<file path="src/rtl/motion_bbox_pkg.sv">
// Shared definitions for the motion bounding-box block: grid limits,
// coordinate widths, FSM encodings and accumulator init values.
package motion_bbox_pkg;

  localparam int DS_W_DEF = 320;
  localparam int DS_H_DEF = 180;
  localparam int DSX_W    = 10;
  localparam int DSY_W    = 9;

  localparam logic [0:0] ST_IDLE  = 1'b0;
  localparam logic [0:0] ST_ACCUM = 1'b1;

  // Min registers start at all-ones so the first hit always wins the compare
  localparam logic [DSX_W-1:0] X_MIN_INIT = '1;
  localparam logic [DSX_W-1:0] X_MAX_INIT = '0;
  localparam logic [DSY_W-1:0] Y_MIN_INIT = '1;
  localparam logic [DSY_W-1:0] Y_MAX_INIT = '0;

endpackage

</file>
<file path="src/rtl/motion_result_reg.sv">
// Valid/ready holding register for one result record, with overrun flag
// when a new record lands on one that has not been accepted.
module motion_result_reg #(
  parameter int REC_W = 8
) (
  input  logic             clk,
  input  logic             rst,
  input  logic             load,
  input  logic [REC_W-1:0] next_rec,
  input  logic             ready,
  output logic             valid,
  output logic [REC_W-1:0] rec,
  output logic             overrun
);

  // A load coinciding with acceptance is not an overrun: the old record leaves
  assign overrun = load && valid && !ready;

  always_ff @(posedge clk) begin
    if (rst) begin
      valid <= 1'b0;
      rec   <= '0;
    end else if (load) begin
      valid <= 1'b1;
      rec   <= next_rec;
    end else if (valid && ready) begin
      valid <= 1'b0;
    end
  end

endmodule

</file>
<file path="src/rtl/motion_bbox.sv">
// Accumulates one frame of motion flags into a saturating pixel count and a
// min/max bounding box, publishing a record at end of frame.
module motion_bbox
  import motion_bbox_pkg::*;
#(
  parameter int DS_W       = DS_W_DEF,
  parameter int DS_H       = DS_H_DEF,
  parameter int MIN_PIXELS = 16,
  parameter int CNT_W      = 16
) (
  input  logic             clk,
  input  logic             rst,
  input  logic             i_vld,
  input  logic             i_sof,
  input  logic             i_eof,
  input  logic [DSX_W-1:0] i_dx,
  input  logic [DSY_W-1:0] i_dy,
  input  logic             i_motion,
  input  logic             i_ready,
  output logic             o_valid,
  output logic             o_detect,
  output logic [CNT_W-1:0] o_count,
  output logic [DSX_W-1:0] o_x_min,
  output logic [DSX_W-1:0] o_x_max,
  output logic [DSY_W-1:0] o_y_min,
  output logic [DSY_W-1:0] o_y_max,
  output logic [1:0]       o_err
);

  localparam int REC_W = 1 + CNT_W + 2 * DSX_W + 2 * DSY_W;
  localparam logic [DSX_W-1:0] X_LIM   = DSX_W'(DS_W);
  localparam logic [DSY_W-1:0] Y_LIM   = DSY_W'(DS_H);
  localparam logic [CNT_W-1:0] CNT_MIN = CNT_W'(MIN_PIXELS);

  function automatic logic [CNT_W-1:0] sat_inc(input logic [CNT_W-1:0] v);
    return (&v) ? v : v + CNT_W'(1);
  endfunction

  logic [0:0]       state;
  logic [CNT_W-1:0] cnt, cnt_nx;
  logic [DSX_W-1:0] x_min, x_max, x_min_nx, x_max_nx;
  logic [DSY_W-1:0] y_min, y_max, y_min_nx, y_max_nx;
  logic             sof, eof, active, hit, detect, rec_load, overrun;
  logic [REC_W-1:0] next_rec, rec;

  // Stage 0: next accumulator values, including the current pixel
  always_comb begin
    sof    = i_vld && i_sof;
    eof    = i_vld && i_eof;
    active = sof || (state == ST_ACCUM);
    hit    = i_vld && i_motion && (i_dx < X_LIM) && (i_dy < Y_LIM);

    cnt_nx   = sof ? '0 : cnt;
    x_min_nx = sof ? X_MIN_INIT : x_min;
    x_max_nx = sof ? X_MAX_INIT : x_max;
    y_min_nx = sof ? Y_MIN_INIT : y_min;
    y_max_nx = sof ? Y_MAX_INIT : y_max;

    if (hit) begin
      cnt_nx = sat_inc(cnt_nx);
      if (i_dx < x_min_nx) x_min_nx = i_dx;
      if (i_dx > x_max_nx) x_max_nx = i_dx;
      if (i_dy < y_min_nx) y_min_nx = i_dy;
      if (i_dy > y_max_nx) y_max_nx = i_dy;
    end

    rec_load = eof && active;
    detect   = (cnt_nx >= CNT_MIN);
    // Bounding box is meaningless below threshold, so it is reported as zero
    next_rec = {detect, cnt_nx,
                detect ? x_min_nx : '0, detect ? x_max_nx : '0,
                detect ? y_min_nx : '0, detect ? y_max_nx : '0};
  end

  // Stage 1: accumulator, FSM and sticky error registers
  always_ff @(posedge clk) begin
    if (rst) begin
      state <= ST_IDLE;
      cnt   <= '0;
      x_min <= X_MIN_INIT;
      x_max <= X_MAX_INIT;
      y_min <= Y_MIN_INIT;
      y_max <= Y_MAX_INIT;
      o_err <= 2'b00;
    end else begin
      if (active) begin
        cnt   <= cnt_nx;
        x_min <= x_min_nx;
        x_max <= x_max_nx;
        y_min <= y_min_nx;
        y_max <= y_max_nx;
      end
      if (sof) state <= eof ? ST_IDLE : ST_ACCUM;
      else if (eof && state == ST_ACCUM) state <= ST_IDLE;
      if (sof && state == ST_ACCUM) o_err[1] <= 1'b1;
      if (overrun) o_err[0] <= 1'b1;
    end
  end

  motion_result_reg #(.REC_W(REC_W)) u_result (
    .clk      (clk),
    .rst      (rst),
    .load     (rec_load),
    .next_rec (next_rec),
    .ready    (i_ready),
    .valid    (o_valid),
    .rec      (rec),
    .overrun  (overrun)
  );

  assign {o_detect, o_count, o_x_min, o_x_max, o_y_min, o_y_max} = rec;

endmodule

</file>
<file path="config.mk">
export PLATFORM = ihp-sg13g2
export DESIGN_NAME = motion_bbox
export DESIGN_NICKNAME = d
export VERILOG_FILES = /design/src/rtl/motion_bbox_pkg.sv /design/src/rtl/motion_result_reg.sv /design/src/rtl/motion_bbox.sv
export SDC_FILE = /design/constraint.sdc
export NUM_CORES = 1
export LEC_CHECK = 0
export ABC_AREA = 1
export BUFFER_PORTS_ARGS = -buffer_cell sg13g2_buf_2
export CORE_ASPECT_RATIO = 1.1
export CORE_UTILIZATION = 55
export DETAILED_ROUTE_END_ITERATION = 10
export PLACE_DENSITY = 0.81
export SLEW_MARGIN = 0
export SYNTH_ARGS = -nofsm -noshare
export SYNTH_HDL_FRONTEND = slang
export SYNTH_HIERARCHICAL = 1
export SYNTH_SLANG_ARGS = --single-unit
</file>
<file path="constraint.sdc">
create_clock -name clk -period 2.5 [get_ports clk]
set_input_delay 0.375 -clock clk [delete_from_list [all_inputs] [get_ports clk]]
set_output_delay 0.375 -clock clk [all_outputs]
set_load 0.005 [all_outputs]
</file>
==> impl_metrics.xml, run 1 <==
<?xml version="1.0" encoding="UTF-8"?>
<metrics>
  <group name="final_layout">
    <metric name="insertedDiodeCount" unit="">0</metric>
    <metric name="fraction_of_final_layout_cells_with_drive_strength_greater_than_1" unit="%">20.48</metric>
    <metric name="stdcell_area" unit="um^2">16150</metric>
    <metric name="register_area" unit="um^2">5536</metric>
    <metric name="multi_input_area" unit="um^2">6396</metric>
    <metric name="final_util" unit="%">69.04</metric>
    <metric name="layout_commonest_cell" unit="">sg13g2_nand2_1</metric>
    <metric name="area_delta_synth_final" unit="%">22.50</metric>
    <metric name="final.fill_count" unit="">1175</metric>
    <metric name="num-nets-final" unit="">1258</metric>
    <metric name="finish.cell_count_without_fillers" unit="">1245</metric>
    <metric name="final_cell_mix" unit="">sg13g2_nand2_1 (199), sg13g2_nor2_1 (177), sg13g2_dfrbpq_1 (113), sg13g2_tiehi (113)</metric>
  </group>
  <group name="timing">
    <metric name="setup_total_negative_slack" unit="ns">0</metric>
    <metric name="drv_slew" unit="">0</metric>
    <metric name="final_period_minus_worst_setup_slack" unit="ns">2.076</metric>
    <metric name="timing_hold_violations_final" unit="">0</metric>
    <metric name="finalCritPeriodShare" unit="%">83.04</metric>
    <metric name="setup-violations-final" unit="">0</metric>
    <metric name="transition_time_at_the_pin_with_the_least_slew_margin" unit="ns">0.2588</metric>
    <metric name="pins_over_their_fanout_limit" unit="">1</metric>
    <metric name="rsz0062_at_grt" unit="">no</metric>
    <metric name="max_clock_freq" unit="MHz">481.7</metric>
    <metric name="timing.clock.skew" unit="ns">0.006134</metric>
    <metric name="max-slew-margin-rel" unit="%">89.68</metric>
  </group>
  <group name="pwr">
    <metric name="sw_frac_of_total" unit="%">19.76</metric>
    <metric name="p_comb_share" unit="%">8.8</metric>
    <metric name="seqPwrFrac" unit="%">44.6</metric>
    <metric name="cellLeakagePower" unit="nW">546.0</metric>
    <metric name="vdd_ir_drop_max" unit="mV">9.682</metric>
    <metric name="pwr-share-clk" unit="%">46.6</metric>
    <metric name="power_switching" unit="mW">1.142</metric>
    <metric name="areal_power_density_over_the_cells" unit="nW/um^2">357.6</metric>
    <metric name="internal-power" unit="mW">4.634</metric>
    <metric name="total_power" unit="mW">5.777</metric>
  </group>
  <group name="die">
    <metric name="number_of_tap_cells_added_at_floorplan" unit="">0</metric>
    <metric name="core_area" unit="um^2">23390</metric>
    <metric name="die_w" unit="um">182.6</metric>
    <metric name="die-area" unit="um^2">36050</metric>
    <metric name="die_height" unit="um">197.4</metric>
    <metric name="num_rows" unit="">42</metric>
    <metric name="initial_utilization" unit="%">56.36</metric>
    <metric name="design.portCount" unit="">84</metric>
  </group>
  <group name="detailed_routing">
    <metric name="detailroute.wirelength.metal3" unit="um">12310</metric>
    <metric name="post_drt_wl_per_cell" unit="um">21.67</metric>
    <metric name="via_count" unit="">6876</metric>
    <metric name="antenna_left" unit="">0</metric>
    <metric name="vias_per_cell" unit="">5.523</metric>
    <metric name="drt_wl_total" unit="um">26970</metric>
    <metric name="drt-metal2-wl" unit="um">13550</metric>
    <metric name="drc" unit="">0</metric>
    <metric name="detail_route.iter0.violations" unit="">407</metric>
    <metric name="route.top_layer_used" unit="">Metal4</metric>
    <metric name="detail_route.first_pass.iterations" unit="">4</metric>
    <metric name="detailroute.wirelength.metal4" unit="um">1112</metric>
  </group>
  <group name="synth">
    <metric name="post_synth_and_or_nand_nor_area_fraction" unit="%">40.46</metric>
    <metric name="ys.warnings.count" unit="">4</metric>
    <metric name="synth.cell_area" unit="um^2">13190</metric>
    <metric name="portion_of_netlist_area_occupied_by_mux_cells" unit="%">0</metric>
    <metric name="synthesis.area_per_instance" unit="um^2">13.81</metric>
    <metric name="synth.largest_area_cell" unit="">sg13g2_dfrbpq_1</metric>
    <metric name="post-synth-top-area-fraction" unit="%">41.99</metric>
    <metric name="ys_ff_latch" unit="">113</metric>
    <metric name="post_synth_inst_count" unit="">955</metric>
    <metric name="synth_comb_area_leader" unit="">simple AND/OR/NAND/NOR gates</metric>
    <metric name="synth_area_leaders" unit="">sg13g2_dfrbpq_1 (42%), sg13g2_nand2_1 (11%), sg13g2_nor2_1 (9.7%)</metric>
    <metric name="post_synth_xor_area_fraction" unit="%">0.9908</metric>
    <metric name="synth_compound_area_share" unit="%">7.055</metric>
    <metric name="yosysUniqueCellTypes" unit="">30</metric>
    <metric name="ys_seq_area_share" unit="%">41.99</metric>
  </group>
  <group name="placement">
    <metric name="gp_congestion" unit="">0.4979</metric>
    <metric name="placed_cell_area" unit="um^2">14570</metric>
    <metric name="port_buffers" unit="">83</metric>
    <metric name="detailedPlacementHpwl" unit="um">20820</metric>
    <metric name="number_of_placed_cells_counting_well_taps" unit="">1181</metric>
  </group>
  <group name="worst_setup_path">
    <metric name="worst-r2r-cell-count" unit="">16</metric>
    <metric name="worstSetupEndpointType" unit="">flip-flop</metric>
    <metric name="critical_path_class" unit="">input pin to flip-flop</metric>
    <metric name="worstPathRequired" unit="ns">2.74</metric>
    <metric name="crit_path_arrival_time" unit="ns">2.32</metric>
    <metric name="critPathLaunchType" unit="">input pin</metric>
    <metric name="worst-path-max-fanout" unit="">8</metric>
  </group>
  <group name="cts">
    <metric name="cts_htree_levels" unit="">5</metric>
    <metric name="ctsRootBufferMaster" unit="">sg13g2_buf_8</metric>
    <metric name="clockBufferDepth" unit="">3</metric>
    <metric name="worst_skew_pair.late_latency" unit="ns">0.37</metric>
    <metric name="tritoncts" unit="">built</metric>
    <metric name="number_of_setup_buffers_added_after_cts" unit="">0</metric>
    <metric name="cts-buffers-inserted" unit="">49</metric>
    <metric name="cts_resized" unit="">0</metric>
    <metric name="clk_pin_slew_worst_paths" unit="ns">0.02</metric>
    <metric name="cts.sink_count" unit="">113</metric>
    <metric name="hold_fix_buffers_at_cts" unit="">0</metric>
  </group>
  <group name="global_routing">
    <metric name="globalRouteOverflowTotal" unit="">0</metric>
    <metric name="first_pass_grt_wire_length" unit="um">43240</metric>
    <metric name="first_global_vias" unit="">6994</metric>
    <metric name="gr-usage-all-layers" unit="%">10.28</metric>
    <metric name="grt_max_degree" unit="">17</metric>
    <metric name="initial_antenna_violation_count" unit="">0</metric>
  </group>
  <group name="status">
    <metric name="failed_checks" unit="">max-fanout violations</metric>
    <metric name="status" unit="">complete, but fails checks</metric>
  </group>
  <group name="min_path">
    <metric name="whs_path_depth" unit="">2</metric>
    <metric name="hp-class" unit="">input pin to flip-flop</metric>
  </group>
  <group name="run">
    <metric name="max_cap_violations" unit="">0</metric>
  </group>
</metrics>
[stage by stage]
stage | setup WS [ns] | hold slack [ns]
3_5_place_dp | 0.1334 | 0.2907
2_1_floorplan | 0.6795 | 0.2693
3_3_place_gp | 0.1518 | 0.2903
4_1_cts | 0.4872 | 0.1707
5_1_grt | 0.1874 | 0.1651
6_report | 0.4240 | 0.1846
[cells by family after synthesis]
family          after synthesis
xor+xnor                      9
flops                       113
buf+inv                     128
other cells                   2
simple gates                605
compound gates               98
[power groups by stage]
stage          registers, mW  logic [mW]  clock network, mW
2_1_floorplan           2.59       0.376                  0
3_3_place_gp            2.59       0.490                  0
3_5_place_dp            2.60       0.499                  0
4_1_cts                 2.58       0.503               2.71
5_1_grt                 2.58       0.571               2.82
6_report                2.58       0.508               2.69
[synthesized netlist by cell type]
cell type	instances
sg13g2_a22oi_1	16
sg13g2_nor3_1	8
sg13g2_nor3_2	51
sg13g2_nand3_1	77
sg13g2_nand2b_1	7
sg13g2_inv_1	72
sg13g2_a21o_1	2
sg13g2_nor2_2	52
sg13g2_buf_8	6
sg13g2_xor2_1	4
sg13g2_and3_1	3
sg13g2_o21ai_1	26
sg13g2_xnor2_1	5
sg13g2_a21oi_2	1
sg13g2_buf_2	14
sg13g2_nand2_2	7
sg13g2_nor2b_2	4
sg13g2_nand2_1	199
sg13g2_nor2b_1	8
sg13g2_buf_16	7
sg13g2_inv_4	2
sg13g2_dfrbpq_1	113
sg13g2_nor2_1	177
sg13g2_inv_2	1
sg13g2_buf_1	20
sg13g2_nand3b_1	2
sg13g2_a21oi_1	53
sg13g2_tiehi	2
sg13g2_nand4_1	10
sg13g2_buf_4	6
[path summary, 6_finish.rpt]
check | startpoint | end | slack [ns]
worst max register to register | cnt[1] | u_result/rec[23] | 0.45
worst min register to register | x_max[6] | x_max[6] | 0.30
worst max-delay path | i_vld | u_result/rec[7] | 0.42
worst min-delay path | i_eof | state | 0.18
[registers in the layout, indices dropped and copies added, names as in the netlist]
signal / flops
x_min: 10
u_result/rec: 55
x_max: 10
cnt: 16
state: 1
y_min: 9
y_max: 9
u_result/valid: 1
o_err: 2
[per-layer routing]
layer,GRT usage [%],vias to the layer above
Metal3,16.56,208
Metal1,-,3614
Metal4,0.03730,0
Metal2,25.48,3054
Metal5,0,-
[cell type report]
class / count / share of cell area (%)
Multi-Input combinational cell: 712 / 39.60
Timing Repair Buffer: 168 / 8.627
Inverter: 75 / 2.606
Clock inverter: 15 / 0.5055
Clock buffer: 49 / 9.313
Sequential cell: 113 / 34.27
Tie cell: 113 / 5.078
[worst max-delay path, stage by stage]
cell and delay [ns]:
sg13g2_buf_2 0.08, sg13g2_nand2_2 0.07, sg13g2_buf_1 0.15, sg13g2_buf_1 0.20, sg13g2_buf_1 0.14, sg13g2_buf_1 0.18
sg13g2_nand2_1 0.15, sg13g2_xnor2_1 0.13, sg13g2_nor3_1 0.10, sg13g2_nand2_1 0.07, sg13g2_nand3_1 0.04, sg13g2_nand2_1 0.06
sg13g2_nand2_2 0.06, sg13g2_nand2_2 0.12, sg13g2_nand2_1 0.06, sg13g2_nand2_1 0.08, sg13g2_nor2_1 0.11, sg13g2_nor2_1 0.07
sg13g2_nor3_2 0.07
Note: power is estimated with default switching activity, not from simulation.
==> inputs of run 2 (changes only) <==
==> constraint.sdc (replaced) <==
create_clock -name clk -period 2 [get_ports clk]
set_input_delay 0.3 -clock clk [delete_from_list [all_inputs] [get_ports clk]]
set_output_delay 0.3 -clock clk [all_outputs]
set_load 0.005 [all_outputs]
==> run 2 against run 1 <==
  * Total power rose by 26%
  * Cell count rose by 8.8%
  * Largest cell class unchanged
  * Global-route usage rose by 0.57 points
  * The flow still finishes with violations (max-fanout violations)
==> impl_metrics.xml, run 2 (same netlist as run 1, synthesis figures left out) <==
<?xml version="1.0" encoding="UTF-8"?>
<metrics>
  <group name="cts">
    <metric name="clk_pin_slew_worst_paths" unit="ns">0.02</metric>
    <metric name="ctsRootBufferMaster" unit="">sg13g2_buf_8</metric>
    <metric name="cts.sink_count" unit="">113</metric>
    <metric name="hold_fix_buffers_at_cts" unit="">0</metric>
    <metric name="tritoncts" unit="">built</metric>
    <metric name="worst_skew_pair.late_latency" unit="ns">0.37</metric>
    <metric name="clockBufferDepth" unit="">3</metric>
    <metric name="cts_htree_levels" unit="">5</metric>
    <metric name="cts-buffers-inserted" unit="">49</metric>
  </group>
  <group name="timing">
    <metric name="setup_total_negative_slack" unit="ns">0</metric>
    <metric name="setup-violations-final" unit="">0</metric>
    <metric name="max_clock_freq" unit="MHz">551.5</metric>
    <metric name="timing.clock.skew" unit="ns">0.01128</metric>
    <metric name="transition_time_at_the_pin_with_the_least_slew_margin" unit="ns">0.2723</metric>
    <metric name="finalCritPeriodShare" unit="%">90.67</metric>
    <metric name="max-slew-margin-rel" unit="%">89.14</metric>
    <metric name="pins_over_their_fanout_limit" unit="">1</metric>
    <metric name="final_period_minus_worst_setup_slack" unit="ns">1.813</metric>
    <metric name="worst_hold_slack" unit="ns">0.1115</metric>
    <metric name="timing_hold_violations_final" unit="">0</metric>
    <metric name="drv_slew" unit="">0</metric>
    <metric name="rsz0062_at_grt" unit="">no</metric>
  </group>
  <group name="placement">
    <metric name="gp_congestion" unit="">0.5034</metric>
    <metric name="placed_cell_area" unit="um^2">15490</metric>
    <metric name="detailedPlacementHpwl" unit="um">21730</metric>
    <metric name="port_buffers" unit="">83</metric>
  </group>
  <group name="min_path">
    <metric name="whs_path_depth" unit="">2</metric>
    <metric name="hp-class" unit="">input pin to flip-flop</metric>
    <metric name="holdPathEnd" unit="">state</metric>
    <metric name="startpoint_of_the_tightest_hold_check_path" unit="">i_eof</metric>
  </group>
  <group name="final_layout">
    <metric name="fraction_of_final_layout_cells_with_drive_strength_greater_than_1" unit="%">20.83</metric>
    <metric name="num-nets-final" unit="">1367</metric>
    <metric name="layout_commonest_cell" unit="">sg13g2_nand2_1</metric>
    <metric name="insertedDiodeCount" unit="">0</metric>
    <metric name="reg.largest.list" unit="">u_result/rec x55, cnt x16</metric>
    <metric name="max_flop_register" unit="">u_result/rec</metric>
    <metric name="final_util" unit="%">73.11</metric>
    <metric name="final_cell_mix" unit="">sg13g2_nand2_1 (198), sg13g2_nor2_1 (177), sg13g2_buf_1 (164)</metric>
    <metric name="area_delta_synth_final" unit="%">29.72</metric>
    <metric name="largest_reg_flops" unit="">55</metric>
    <metric name="stdcell_area" unit="um^2">17100</metric>
  </group>
  <group name="detailed_routing">
    <metric name="via_count" unit="">7241</metric>
    <metric name="drt-metal2-wl" unit="um">14850</metric>
    <metric name="drt_wl_total" unit="um">28580</metric>
    <metric name="detail_route.iter0.violations" unit="">474</metric>
    <metric name="antenna_left" unit="">0</metric>
    <metric name="route.top_layer_used" unit="">Metal5</metric>
    <metric name="drc" unit="">0</metric>
    <metric name="post_drt_wl_per_cell" unit="um">21.10</metric>
    <metric name="vias_per_cell" unit="">5.348</metric>
    <metric name="detail_route.first_pass.iterations" unit="">5</metric>
    <metric name="detailroute.wirelength.metal4" unit="um">1523</metric>
    <metric name="detailroute.wirelength.metal3" unit="um">12180</metric>
  </group>
  <group name="die">
    <metric name="initial_utilization" unit="%">56.36</metric>
    <metric name="die_w" unit="um">182.6</metric>
    <metric name="number_of_tap_cells_added_at_floorplan" unit="">0</metric>
    <metric name="num_rows" unit="">42</metric>
    <metric name="core_area" unit="um^2">23390</metric>
    <metric name="die-area" unit="um^2">36050</metric>
    <metric name="design.portCount" unit="">84</metric>
    <metric name="die_height" unit="um">197.4</metric>
  </group>
  <group name="status">
    <metric name="failed_checks" unit="">max-fanout violations</metric>
    <metric name="status" unit="">complete, but fails checks</metric>
  </group>
  <group name="global_routing">
    <metric name="gr-usage-all-layers" unit="%">10.85</metric>
    <metric name="globalRouteOverflowTotal" unit="">0</metric>
    <metric name="initial_antenna_violation_count" unit="">0</metric>
    <metric name="first_global_vias" unit="">7243</metric>
    <metric name="grt_max_degree" unit="">17</metric>
    <metric name="first_pass_grt_wire_length" unit="um">45810</metric>
  </group>
  <group name="worst_setup_path">
    <metric name="beginning_of_the_critical_path" unit="">cnt[2]</metric>
    <metric name="worstPathRequired" unit="ns">2.23</metric>
    <metric name="critPathLaunchType" unit="">flip-flop</metric>
    <metric name="r2r-end" unit="">u_result/rec[1]</metric>
    <metric name="r2r_setup_slack" unit="ns">0.19</metric>
    <metric name="worstSetupEndpointType" unit="">flip-flop</metric>
    <metric name="crit_path_cell_trace" unit="">nand2_1 &gt; nor2_1 &gt; nand2_2 &gt; nor3_2 &gt; nand2_2 &gt; nor2b_2 &gt; nand2_2 &gt; nor2_2 &gt; xor2_1 &gt; nand3_1 &gt; nor2b_2 &gt; buf_8 &gt; buf_8 &gt; buf_1 &gt; nor2_1 &gt; nor2_1 &gt; nor3_2</metric>
    <metric name="critical_path_class" unit="">flip-flop to flip-flop</metric>
    <metric name="worst-path-max-fanout" unit="">8</metric>
    <metric name="timing.critical_path.slowest_cell_delay" unit="ns">0.20</metric>
    <metric name="critical_path.n_buffers_inverters" unit="">3</metric>
    <metric name="crit_path_arrival_time" unit="ns">2.05</metric>
    <metric name="worst-r2r-cell-count" unit="">17</metric>
    <metric name="critical_path_top_delay_cell" unit="">sg13g2_dfrbpq_1</metric>
    <metric name="cpLargestDelayFamily" unit="">simple AND/OR/NAND/NOR gates</metric>
    <metric name="crit-reg2reg-launch" unit="">cnt[2]</metric>
  </group>
  <group name="pwr">
    <metric name="vdd_ir_drop_max" unit="mV">5.570</metric>
    <metric name="total_power" unit="mW">7.282</metric>
    <metric name="areal_power_density_over_the_cells" unit="nW/um^2">425.7</metric>
    <metric name="cellLeakagePower" unit="nW">502.9</metric>
  </group>
  <group name="run">
    <metric name="max_cap_violations" unit="">0</metric>
  </group>
</metrics>
## run 2: changes by cell type in the layout (fill, tap and decap cells not counted), sizes merged
cell | before | now
buf | 217 | 326
## run 2: per-layer routing
layer / global-route usage, % / vias up
Metal5: 0 / -
Metal2: 27.94 / 3162
Metal1: - / 3828
Metal3: 16.43 / 248
Metal4: 0.3357 / 3
## run 2: area by class of cell
cell class                 count  area [um^2]
fill                        1109         6291
inverter                      75        420.9
clock buffer                  49         1504
sequential                   113         5538
tie                          113        820.1
clock inverter                15        81.65
timing repair buffer         277         2341
multi-input combinational    712         6399
## run 2: how the worst max path moves through the flow
stage | endpoint | slack, ns | cells after the start
6_report | u_result/rec[1] | 0.19 | 17
5_1_grt | u_result/rec[19] | 0.01 | 16
3_5_place_dp | u_result/rec[1] | -0.10 | 18
2_1_floorplan | u_result/rec[1] | 0.25 | 17
3_3_place_gp | u_result/rec[18] | -0.04 | 16
4_1_cts | u_result/rec[1] | 0.08 | 18
## run 2: metrics by stage
stage               cells  setup WS, ns
floorplan            1066        0.2545
global placement     1289      -0.04125
detailed placement   1289       -0.1041
CTS                  1353       0.07733
global route         1354       0.01437
finish               1354        0.1867
## run 2: repair_timing
item	in CTS	in global routing
endpoints found under the setup margin	0	38
resized for setup	0	2
setup buffers	0	1
hold endpoints to repair	0	0
## run 2: report_power, final
group | total [mW] | switching [mW] | internal [mW]
clock | 3.35 | 0.963 | 2.39
sequential | 3.22 | 0.0450 | 3.18
combinational | 0.706 | 0.432 | 0.274
total | 7.28 | 1.44 | 5.84
